===== src/rtl/work_dispatch_pkg.sv =====
// Shared constants and types for the work dispatcher: frame layout, register
// addresses, the ID word and the golden-nonce FIFO entry.
package work_dispatch_pkg;

    localparam int unsigned FRAME_W       = 38;
    localparam int unsigned FRAME_PAR     = 37;
    localparam int unsigned FRAME_WE      = 36;
    localparam int unsigned FRAME_ADDR_HI = 35;
    localparam int unsigned FRAME_ADDR_LO = 32;
    localparam int unsigned GN_NONCE_W    = 60;
    localparam int unsigned CORE_IDX_W    = 4;

    localparam logic [3:0] ADDR_ID       = 4'h0;
    localparam logic [3:0] ADDR_HASH0    = 4'h1;
    localparam logic [3:0] ADDR_HASH1    = 4'h2;
    localparam logic [3:0] ADDR_HASH2    = 4'h3;
    localparam logic [3:0] ADDR_HASH3    = 4'h4;
    localparam logic [3:0] ADDR_HASH4    = 4'h5;
    localparam logic [3:0] ADDR_FIXED0   = 4'h6;
    localparam logic [3:0] ADDR_FIXED1   = 4'h7;
    localparam logic [3:0] ADDR_NONCE_LO = 4'h8;
    localparam logic [3:0] ADDR_NONCE_HI = 4'h9;
    localparam logic [3:0] ADDR_STATUS   = 4'hA;
    localparam logic [3:0] ADDR_GN_LO    = 4'hD;
    localparam logic [3:0] ADDR_GN_HI    = 4'hE;

    typedef struct packed {
        logic [CORE_IDX_W-1:0] core_idx;
        logic [GN_NONCE_W-1:0] nonce;
    } gn_entry_t;

    function automatic logic [31:0] id_word(input int unsigned num_cores);
        return {8'h02, 8'(num_cores), 16'h0100};
    endfunction

endpackage


===== src/rtl/gn_fifo.sv =====
// Synchronous FIFO of golden-nonce entries; pushes when full and pops when
// empty are ignored.
module gn_fifo
    import work_dispatch_pkg::*;
#(
    parameter int unsigned FIFO_DEPTH = 8,
    parameter int unsigned CNT_W      = $clog2(FIFO_DEPTH) + 1
) (
    input  logic             clk,
    input  logic             reset_n,
    input  logic             push,
    input  gn_entry_t        push_data,
    input  logic             pop,
    output gn_entry_t        head,
    output logic             full,
    output logic             empty,
    output logic [CNT_W-1:0] count
);

    localparam int unsigned PTR_W = CNT_W - 1;

    gn_entry_t        mem_q [FIFO_DEPTH];
    logic [PTR_W-1:0] wr_ptr_q;
    logic [PTR_W-1:0] rd_ptr_q;
    logic [CNT_W-1:0] count_q;
    logic             do_push;
    logic             do_pop;

    assign full    = (count_q == CNT_W'(FIFO_DEPTH));
    assign empty   = (count_q == '0);
    assign count   = count_q;
    assign head    = mem_q[rd_ptr_q];
    assign do_push = push && !full;
    assign do_pop  = pop && !empty;

    always_ff @(posedge clk) begin
        if (do_push) begin
            mem_q[wr_ptr_q] <= push_data;
        end
    end

    // Pointers wrap naturally because the depth is a power of two.
    always_ff @(posedge clk) begin
        if (!reset_n) begin
            wr_ptr_q <= '0;
            rd_ptr_q <= '0;
            count_q  <= '0;
        end else begin
            if (do_push) wr_ptr_q <= wr_ptr_q + 1'b1;
            if (do_pop)  rd_ptr_q <= rd_ptr_q + 1'b1;
            case ({do_push, do_pop})
                2'b10:   count_q <= count_q + 1'b1;
                2'b01:   count_q <= count_q - 1'b1;
                default: count_q <= count_q;
            endcase
        end
    end

endmodule


===== src/rtl/work_dispatch.sv =====
// Host register bank, atomic job commit with per-core nonce partitions, and
// golden-nonce collection through per-core holders and a round-robin arbiter.
module work_dispatch
    import work_dispatch_pkg::*;
#(
    parameter int unsigned NUM_CORES   = 4,
    parameter int unsigned NONCE_WIDTH = 60,
    parameter int unsigned FIXED_WIDTH = 56,
    parameter int unsigned HASH_WIDTH  = 160,
    parameter int unsigned PART_SHIFT  = 52,
    parameter int unsigned FIFO_DEPTH  = 8
) (
    input  logic                             rx_hash_clk,
    input  logic                             rx_reset_n,
    input  logic                             req_valid,
    input  logic [FRAME_W-1:0]               req_frame,
    output logic                             rsp_valid,
    output logic                             rsp_err,
    output logic [31:0]                      rsp_data,
    input  logic [NUM_CORES-1:0]             gn_valid,
    input  logic [NUM_CORES*NONCE_WIDTH-1:0] gn_nonce,
    output logic                             tx_new_work,
    output logic [FIXED_WIDTH-1:0]           tx_fixed_data,
    output logic [HASH_WIDTH-1:0]            tx_target_hash,
    output logic [NUM_CORES*NONCE_WIDTH-1:0] tx_start_nonce
);

    localparam int unsigned CNT_W = $clog2(FIFO_DEPTH) + 1;

    logic        frame_ok, wr_en, rd_en;
    logic [3:0]  req_addr;
    logic [31:0] req_data, rd_data;

    assign frame_ok = ~^req_frame;
    assign req_addr = req_frame[FRAME_ADDR_HI:FRAME_ADDR_LO];
    assign req_data = req_frame[31:0];
    assign wr_en    = req_valid && frame_ok && req_frame[FRAME_WE];
    assign rd_en    = req_valid && frame_ok && !req_frame[FRAME_WE];

    logic [31:0] hash_stage_q [5];
    logic [31:0] fixed_stage_q [2];
    logic [31:0] nonce_lo_q, nonce_hi_q;
    logic [31:0] gn_latch_q;
    logic        overflow_q, overflow_d;

    logic [NONCE_WIDTH-1:0]           hold_nonce_q [NUM_CORES];
    logic [NONCE_WIDTH-1:0]           hold_nonce_d [NUM_CORES];
    logic [NUM_CORES-1:0]             hold_full_q, hold_full_d;
    logic [CORE_IDX_W-1:0]            rr_ptr_q, rr_ptr_d;
    logic [NUM_CORES-1:0]             grant;
    logic                             grant_any;
    logic [CORE_IDX_W-1:0]            grant_idx;
    logic [NONCE_WIDTH-1:0]           grant_nonce;
    logic [4:0]                       busy_cnt;
    logic [NONCE_WIDTH-1:0]           start_base;
    logic [NUM_CORES*NONCE_WIDTH-1:0] start_next;

    gn_entry_t        push_entry, fifo_head;
    logic             fifo_full, fifo_empty, fifo_pop;
    logic [CNT_W-1:0] fifo_count;

    gn_fifo #(
        .FIFO_DEPTH (FIFO_DEPTH),
        .CNT_W      (CNT_W)
    ) u_gn_fifo (
        .clk       (rx_hash_clk),
        .reset_n   (rx_reset_n),
        .push      (grant_any),
        .push_data (push_entry),
        .pop       (fifo_pop),
        .head      (fifo_head),
        .full      (fifo_full),
        .empty     (fifo_empty),
        .count     (fifo_count)
    );

    assign fifo_pop = rd_en && (req_addr == ADDR_GN_LO) && !fifo_empty;

    // Commit takes the high word straight from the frame so the job is atomic.
    assign start_base = NONCE_WIDTH'({req_data, nonce_lo_q});

    always_comb begin
        start_next = '0;
        for (int i = 0; i < int'(NUM_CORES); i++) begin
            start_next[i*NONCE_WIDTH +: NONCE_WIDTH] =
                start_base + (NONCE_WIDTH'(i) << PART_SHIFT);
        end
    end

    // Round-robin: lowest full holder at or above the pointer, else lowest below it.
    always_comb begin
        logic                  found_hi, found_lo;
        logic [CORE_IDX_W-1:0] idx_hi, idx_lo;
        found_hi = 1'b0;
        found_lo = 1'b0;
        idx_hi   = '0;
        idx_lo   = '0;
        for (int j = int'(NUM_CORES) - 1; j >= 0; j--) begin
            if (hold_full_q[j]) begin
                if (CORE_IDX_W'(j) >= rr_ptr_q) begin
                    found_hi = 1'b1;
                    idx_hi   = CORE_IDX_W'(j);
                end else begin
                    found_lo = 1'b1;
                    idx_lo   = CORE_IDX_W'(j);
                end
            end
        end
        grant_any = !fifo_full && (found_hi || found_lo);
        grant_idx = found_hi ? idx_hi : idx_lo;
        grant     = grant_any ? (NUM_CORES'(1) << grant_idx) : '0;
        rr_ptr_d  = rr_ptr_q;
        if (grant_any) begin
            rr_ptr_d = (grant_idx == CORE_IDX_W'(NUM_CORES - 1)) ? '0 : grant_idx + 1'b1;
        end
    end

    always_comb begin
        grant_nonce = '0;
        busy_cnt    = '0;
        for (int j = 0; j < int'(NUM_CORES); j++) begin
            if (grant[j]) grant_nonce = hold_nonce_q[j];
            busy_cnt = busy_cnt + 5'(hold_full_q[j]);
        end
        push_entry.core_idx = grant_idx;
        push_entry.nonce    = GN_NONCE_W'(grant_nonce);
    end

    // A holder being drained this cycle can accept a new strobe without loss.
    always_comb begin
        overflow_d = overflow_q;
        if (wr_en && (req_addr == ADDR_STATUS)) overflow_d = 1'b0;
        for (int j = 0; j < int'(NUM_CORES); j++) begin
            hold_full_d[j]  = hold_full_q[j];
            hold_nonce_d[j] = hold_nonce_q[j];
            if (gn_valid[j]) begin
                if (!hold_full_q[j] || grant[j]) begin
                    hold_full_d[j]  = 1'b1;
                    hold_nonce_d[j] = gn_nonce[j*NONCE_WIDTH +: NONCE_WIDTH];
                end else begin
                    overflow_d = 1'b1;
                end
            end else if (grant[j]) begin
                hold_full_d[j] = 1'b0;
            end
        end
    end

    always_comb begin
        rd_data = 32'hFFFF_FFFF;
        case (req_addr)
            ADDR_ID:       rd_data = id_word(NUM_CORES);
            ADDR_HASH0:    rd_data = hash_stage_q[0];
            ADDR_HASH1:    rd_data = hash_stage_q[1];
            ADDR_HASH2:    rd_data = hash_stage_q[2];
            ADDR_HASH3:    rd_data = hash_stage_q[3];
            ADDR_HASH4:    rd_data = hash_stage_q[4];
            ADDR_FIXED0:   rd_data = fixed_stage_q[0];
            ADDR_FIXED1:   rd_data = fixed_stage_q[1];
            ADDR_NONCE_LO: rd_data = nonce_lo_q;
            ADDR_NONCE_HI: rd_data = nonce_hi_q;
            ADDR_STATUS:   rd_data = {overflow_q, 15'd0, 8'(busy_cnt), 8'(fifo_count)};
            ADDR_GN_LO:    rd_data = fifo_empty ? 32'hFFFF_FFFF : fifo_head.nonce[31:0];
            ADDR_GN_HI:    rd_data = gn_latch_q;
            default:       rd_data = 32'hFFFF_FFFF;
        endcase
    end

    always_ff @(posedge rx_hash_clk) begin
        if (!rx_reset_n) begin
            rsp_valid      <= 1'b0;
            rsp_err        <= 1'b0;
            rsp_data       <= '0;
            tx_new_work    <= 1'b0;
            tx_fixed_data  <= '0;
            tx_target_hash <= '0;
            tx_start_nonce <= '0;
            nonce_lo_q     <= '0;
            nonce_hi_q     <= '0;
            gn_latch_q     <= '0;
            overflow_q     <= 1'b0;
            rr_ptr_q       <= '0;
            hold_full_q    <= '0;
            for (int i = 0; i < 5; i++) hash_stage_q[i] <= '0;
            for (int i = 0; i < 2; i++) fixed_stage_q[i] <= '0;
            for (int j = 0; j < int'(NUM_CORES); j++) hold_nonce_q[j] <= '0;
        end else begin
            rsp_valid   <= req_valid;
            rsp_err     <= req_valid && !frame_ok;
            rsp_data    <= rd_en ? rd_data : 32'd0;
            tx_new_work <= wr_en && (req_addr == ADDR_NONCE_HI);
            overflow_q  <= overflow_d;
            rr_ptr_q    <= rr_ptr_d;
            hold_full_q <= hold_full_d;
            for (int j = 0; j < int'(NUM_CORES); j++) hold_nonce_q[j] <= hold_nonce_d[j];
            if (fifo_pop) gn_latch_q <= {fifo_head.core_idx, fifo_head.nonce[59:32]};
            if (wr_en) begin
                case (req_addr)
                    ADDR_HASH0:    hash_stage_q[0]  <= req_data;
                    ADDR_HASH1:    hash_stage_q[1]  <= req_data;
                    ADDR_HASH2:    hash_stage_q[2]  <= req_data;
                    ADDR_HASH3:    hash_stage_q[3]  <= req_data;
                    ADDR_HASH4:    hash_stage_q[4]  <= req_data;
                    ADDR_FIXED0:   fixed_stage_q[0] <= req_data;
                    ADDR_FIXED1:   fixed_stage_q[1] <= req_data;
                    ADDR_NONCE_LO: nonce_lo_q       <= req_data;
                    ADDR_NONCE_HI: begin
                        nonce_hi_q     <= req_data;
                        tx_start_nonce <= start_next;
                        tx_fixed_data  <= FIXED_WIDTH'({fixed_stage_q[1], fixed_stage_q[0]});
                        tx_target_hash <= HASH_WIDTH'({hash_stage_q[4], hash_stage_q[3],
                                                       hash_stage_q[2], hash_stage_q[1],
                                                       hash_stage_q[0]});
                    end
                    default: ;
                endcase
            end
        end
    end

endmodule


===== config.mk =====
export PLATFORM = ihp-sg13g2
export DESIGN_NAME = work_dispatch
export DESIGN_NICKNAME = d
export VERILOG_FILES = /design/src/rtl/work_dispatch_pkg.sv /design/src/rtl/gn_fifo.sv /design/src/rtl/work_dispatch.sv
export SDC_FILE = /design/constraint.sdc
export NUM_CORES = 2
export LEC_CHECK = 0
export BUFFER_PORTS_ARGS = -buffer_cell sg13g2_buf_4
export CAP_MARGIN = 20
export CORE_ASPECT_RATIO = 1.75
export CORE_MARGIN = 24
export CORE_UTILIZATION = 64
export DETAILED_ROUTE_END_ITERATION = 10
export PLACE_DENSITY = 0.86
export SYNTH_ARGS = -nofsm -noshare
export SYNTH_HDL_FRONTEND = slang
export SYNTH_SLANG_ARGS = --single-unit
export TNS_END_PERCENT = 100

===== constraint.sdc =====
create_clock -name rx_hash_clk -period 5.6 [get_ports rx_hash_clk]
set_input_delay 0.84 -clock rx_hash_clk [delete_from_list [all_inputs] [get_ports rx_hash_clk]]
set_output_delay 0.84 -clock rx_hash_clk [all_outputs]
set_load 0.1 [all_outputs]

==> flow_metrics.py <==
metrics = {
    "yosys": {
        "yosys-top-cells-area": "sg13g2_dfrbpq_1, sg13g2_nand2_1, sg13g2_mux4_1",
        "synthesized_instance_count": 6588,
        "syn-cell-area_um2": 127000,
        "ys_ff_latch": 1379,
        "synth_seq_area_share_pct": 53.2,
        "synth_top_cell_by_area": "sg13g2_dfrbpq_1",
        "syn_avg_cell_area_um2": 19.3,
        "ys_warn_count": 1,
        "synth_top_area_share_pct": 53.2,
        "synth.lib_cells_used.distinct": 36,
    },
    "timing": {
        "fin_skew_ps": 67.4,
        "period_needed_ps": 3640,
        "maxClockFrequency_mhz": 275,
        "fin_hold_ws_ps": 281,
        "pins_over_their_fanout_limit": 1,
        "final_min_period_over_clock_period_pct": 65.0,
        "totalNegativeSetupSlack_ps": 0,
        "count_of_endpoints_failing_setup_in_the_final_report": 0,
        "timing_max_transition_violations_final": 0,
        "max_slew.worst_pin.slew_ps": 739,
        "timing.max_slew.rel_slack_pct": 70.5,
        "rsz0062_at_grt": "no",
        "timing_hold_violations_final": 0,
    },
    "route": {
        "drt-vias-per-instance": 6.38,
        "drt_iter0_drc": 5579,
        "first_pass_iters": 11,
        "drt_drc_violations_left": 2,
        "antenna_left": 0,
        "routed_wl_um": 329000,
        "routed_wl_per_cell_um": 37.3,
        "num_vias": 56200,
    },
    "global_route": {
        "grt.overflow.total": 0,
        "grt_start_max_net_pins": 17,
        "first_global_vias": 54400,
        "grt_pass1_wl_um": 464000,
        "grt_antenna_before_repair": 0,
        "gr-usage-all-layers_pct": 16.8,
    },
    "critical_path": {
        "timing.critical_path.from": "req_frame[10]",
        "cp_max_fo": 8,
        "crit_type": "in2reg",
        "critPathLaunchType": "input port",
        "r2r_end": "u_gn_fifo.mem_q[6][10]",
        "end_kind": "flop",
        "crit_path_capture": "tx_target_hash[17]",
        "arrival_ps": 3990,
        "required_time_of_the_critical_path_ps": 5950,
        "worst-r2r-setup-slack_ps": 2370,
        "r2r.worst_path.cells": 10,
        "critical_path.reg2reg.startpoint": "hold_full_q[1]",
    },
    "job": {
        "max-cap-violations": 0,
    },
    "clock_network": {
        "tritoncts": "built",
        "cts_resized": 0,
        "cts_root_buf": "sg13g2_buf_16",
        "clock_sink_count": 1379,
        "number_of_clock_buffers_inserted_by_tritoncts": 222,
        "path_clk_slew_ps": 20,
        "postCtsSetupRepairBufs": 0,
        "clk_latency_ps": 490,
        "ctsHtreeMaxLevel": 5,
        "postCtsHoldBufs": 0,
        "clockBufferDepth": 4,
    },
    "cells_and_area": {
        "finish.instance_area_um2": 153000,
        "finalNetCount": 9084,
        "utilization_pct": 77.6,
        "multi_input_comb_area_um2": 48100,
        "layout_overhead_on_the_synthesized_area_pct": 20.5,
        "fraction_of_final_layout_cells_sized_beyond_drive_strength_1_pct": 17.8,
        "fillerInstances": 7358,
        "register_area_um2": 67600,
        "antenna_cells": 0,
    },
    "floorplanning": {
        "chipWidth_um": 385,
        "core_region_area_um2": 197000,
        "initial_utilization_pct": 64.4,
        "floorplan.tapcells": 0,
        "chipHeight_um": 637,
        "number_of_rows_in_the_core_area": 155,
        "die_area_um2": 245000,
        "ios": 776,
    },
    "pwr": {
        "power.leakage_nw": 3980,
        "p_per_area_nw_per_um2": 175,
        "vdd_ir_drop_max_v": 0.00522,
    },
    "placement": {
        "dp_hpwl_um": 263000,
        "place.gp.congestion": 0.776,
        "placement.io_buffers": 775,
        "post_dp_cell_area_um2": 142000,
    },
    "hold_path": {
        "timing.hold.worst.class": "reg2reg",
    },
    "status": {
        "run_status": "finished with violations",
        "failed_checks": "DRC, fanout limit",
    },
}
[Yosys cell counts, drive strengths merged]
master / instances
a21o: 11
a21oi: 678
a221oi: 17
a22oi: 115
and2: 283
and3: 2
and4: 5
buf: 868
dfrbpq: 1379
inv: 26
mux2: 264
mux4: 184
nand2: 1207
nand2b: 616
nand3: 36
nand3b: 4
nand4: 20
nor2: 108
nor2b: 39
nor3: 74
nor4: 9
o21ai: 558
or2: 7
or3: 2
or4: 4
tiehi: 1
xnor2: 54
xor2: 17
[critical path, stage by stage]
cell             delay (ps)
sg13g2_buf_4            120
sg13g2_xor2_1           140
sg13g2_xnor2_1          120
sg13g2_xnor2_1          170
sg13g2_xnor2_1          190
sg13g2_xnor2_1          140
sg13g2_xnor2_1          340
sg13g2_nor4_2           590
sg13g2_buf_4            280
sg13g2_buf_1            160
sg13g2_buf_1            210
sg13g2_buf_1            250
sg13g2_buf_1            190
sg13g2_nand2b_1         110
sg13g2_a21oi_2           60
[logic make-up (layout without fill, tap and decap cells)]
kind of cell              after synthesis  in the layout  share of synthesized area, %
and+or+nand+nor                      2416           2416                          16.1
buffers and inverters                 894           1739                          8.82
AOI/OAI and AO/OA                    1379           1379                          11.8
xor gates and xnor gates               71             71                         0.812
DFF                                  1379           1379                          53.2
other                                   1           1379                       0.00572
muxes                                 448            448                          9.30
[cells in the final DEF, fill, tap and decap left out, types with 6 or more instances in the layout]
cell type        Yosys  routed
sg13g2_dfrbpq_1   1379    1379
sg13g2_tiehi         1    1379
sg13g2_nand2_1    1063    1063
sg13g2_buf_4        50     777
sg13g2_buf_1       524     699
sg13g2_nand2b_1    616     616
sg13g2_o21ai_1     558     558
sg13g2_a21oi_2     383     383
sg13g2_a21oi_1     295     295
sg13g2_and2_1      283     283
sg13g2_mux2_1      264     264
sg13g2_buf_16       80     236
sg13g2_mux4_1      184     184
sg13g2_nand2_2     144     144
sg13g2_a22oi_1     115     115
sg13g2_nor2_1      108     108
sg13g2_nor3_1       56      56
sg13g2_xnor2_1      54      54
sg13g2_nor2b_1      39      39
sg13g2_nand3_1      36      36
sg13g2_inv_1        26      26
sg13g2_nand4_1      20      20
sg13g2_nor3_2       18      18
sg13g2_xor2_1       17      17
sg13g2_a221oi_1     17      17
sg13g2_a21o_1       11      11
sg13g2_or2_1         7       7
sg13g2_nor4_2        6       6
[through the flow]
| stage | cells | setup WS (ps) | power, mW |
|---|---|---|---|
| 6_report | 8811 | 1960 | 26.8 |
| 5_1_grt | 8811 | 1960 | 27.4 |
| 4_1_cts | 8811 | 2150 | 26.8 |
| 3_5_place_dp | 8575 | 1610 | 17.6 |
| 3_3_place_gp | 8575 | 1710 | 17.5 |
| 2_1_floorplan | 7966 | 3110 | 17.0 |
[how the worst min path moves through the flow]
stage,start,depth (start not counted),slack [ps],end
final,u_gn_fifo.mem_q[0][15],2,280,u_gn_fifo.mem_q[0][15]
after global routing,u_gn_fifo.mem_q[0][38],2,290,u_gn_fifo.mem_q[0][38]
after global placement,u_gn_fifo.mem_q[3][43],2,270,u_gn_fifo.mem_q[3][43]
after detailed placement,u_gn_fifo.mem_q[0][39],2,280,u_gn_fifo.mem_q[0][39]
after CTS,u_gn_fifo.mem_q[4][55],2,280,u_gn_fifo.mem_q[4][55]
after floorplan,u_gn_fifo.mem_q[1][0],2,260,u_gn_fifo.mem_q[1][0]
[power by group]
part | internal, mW | switching (mW)
Sequential | 14.7 | 0.379
Combinational | 1.07 | 1.55
Clock | 6.13 | 3.03
Total | 21.9 | 4.95
[flip-flops by register name, indices dropped and copies added, names as in the netlist, named ones only]
register / flops
nonce_lo_q: 32
u_gn_fifo.wr_ptr_q: 3
tx_start_nonce: 82
u_gn_fifo.count: 4
u_gn_fifo.mem_q: 496
tx_new_work: 1
gn_latch_q: 30
rr_ptr_q: 2
tx_fixed_data: 56
u_gn_fifo.rd_ptr_q: 3
nonce_hi_q: 4
fixed_stage_q: 64
rsp_err: 1
hold_nonce_q: 240
overflow_q: 1
hash_stage_q: 160
tx_target_hash: 160
rsp_valid: 1
hold_full_q: 4
rsp_data: 32
[final cells by class]
cell class                      instances  area share, %
Sequential cell                      1379           44.2
Inverter                               26         0.0925
Timing Repair Buffer                 1477           10.7
Clock buffer                          236           7.00
Tie cell                             1379           6.54
Multi-Input combinational cell       4314           31.5
[routing by layer]
metal,wire [µm],GRT usage [%],vias to the layer above,part of all wire [%]
Metal3,119000,21.4,3121,36
Metal1,-,-,26400,-
Metal2,161000,42.0,26400,49
Metal4,47300,6.68,341,14
Metal5,1710,0.0457,-,0.52
No activity file was read; power rests on OpenSTA's default activity.
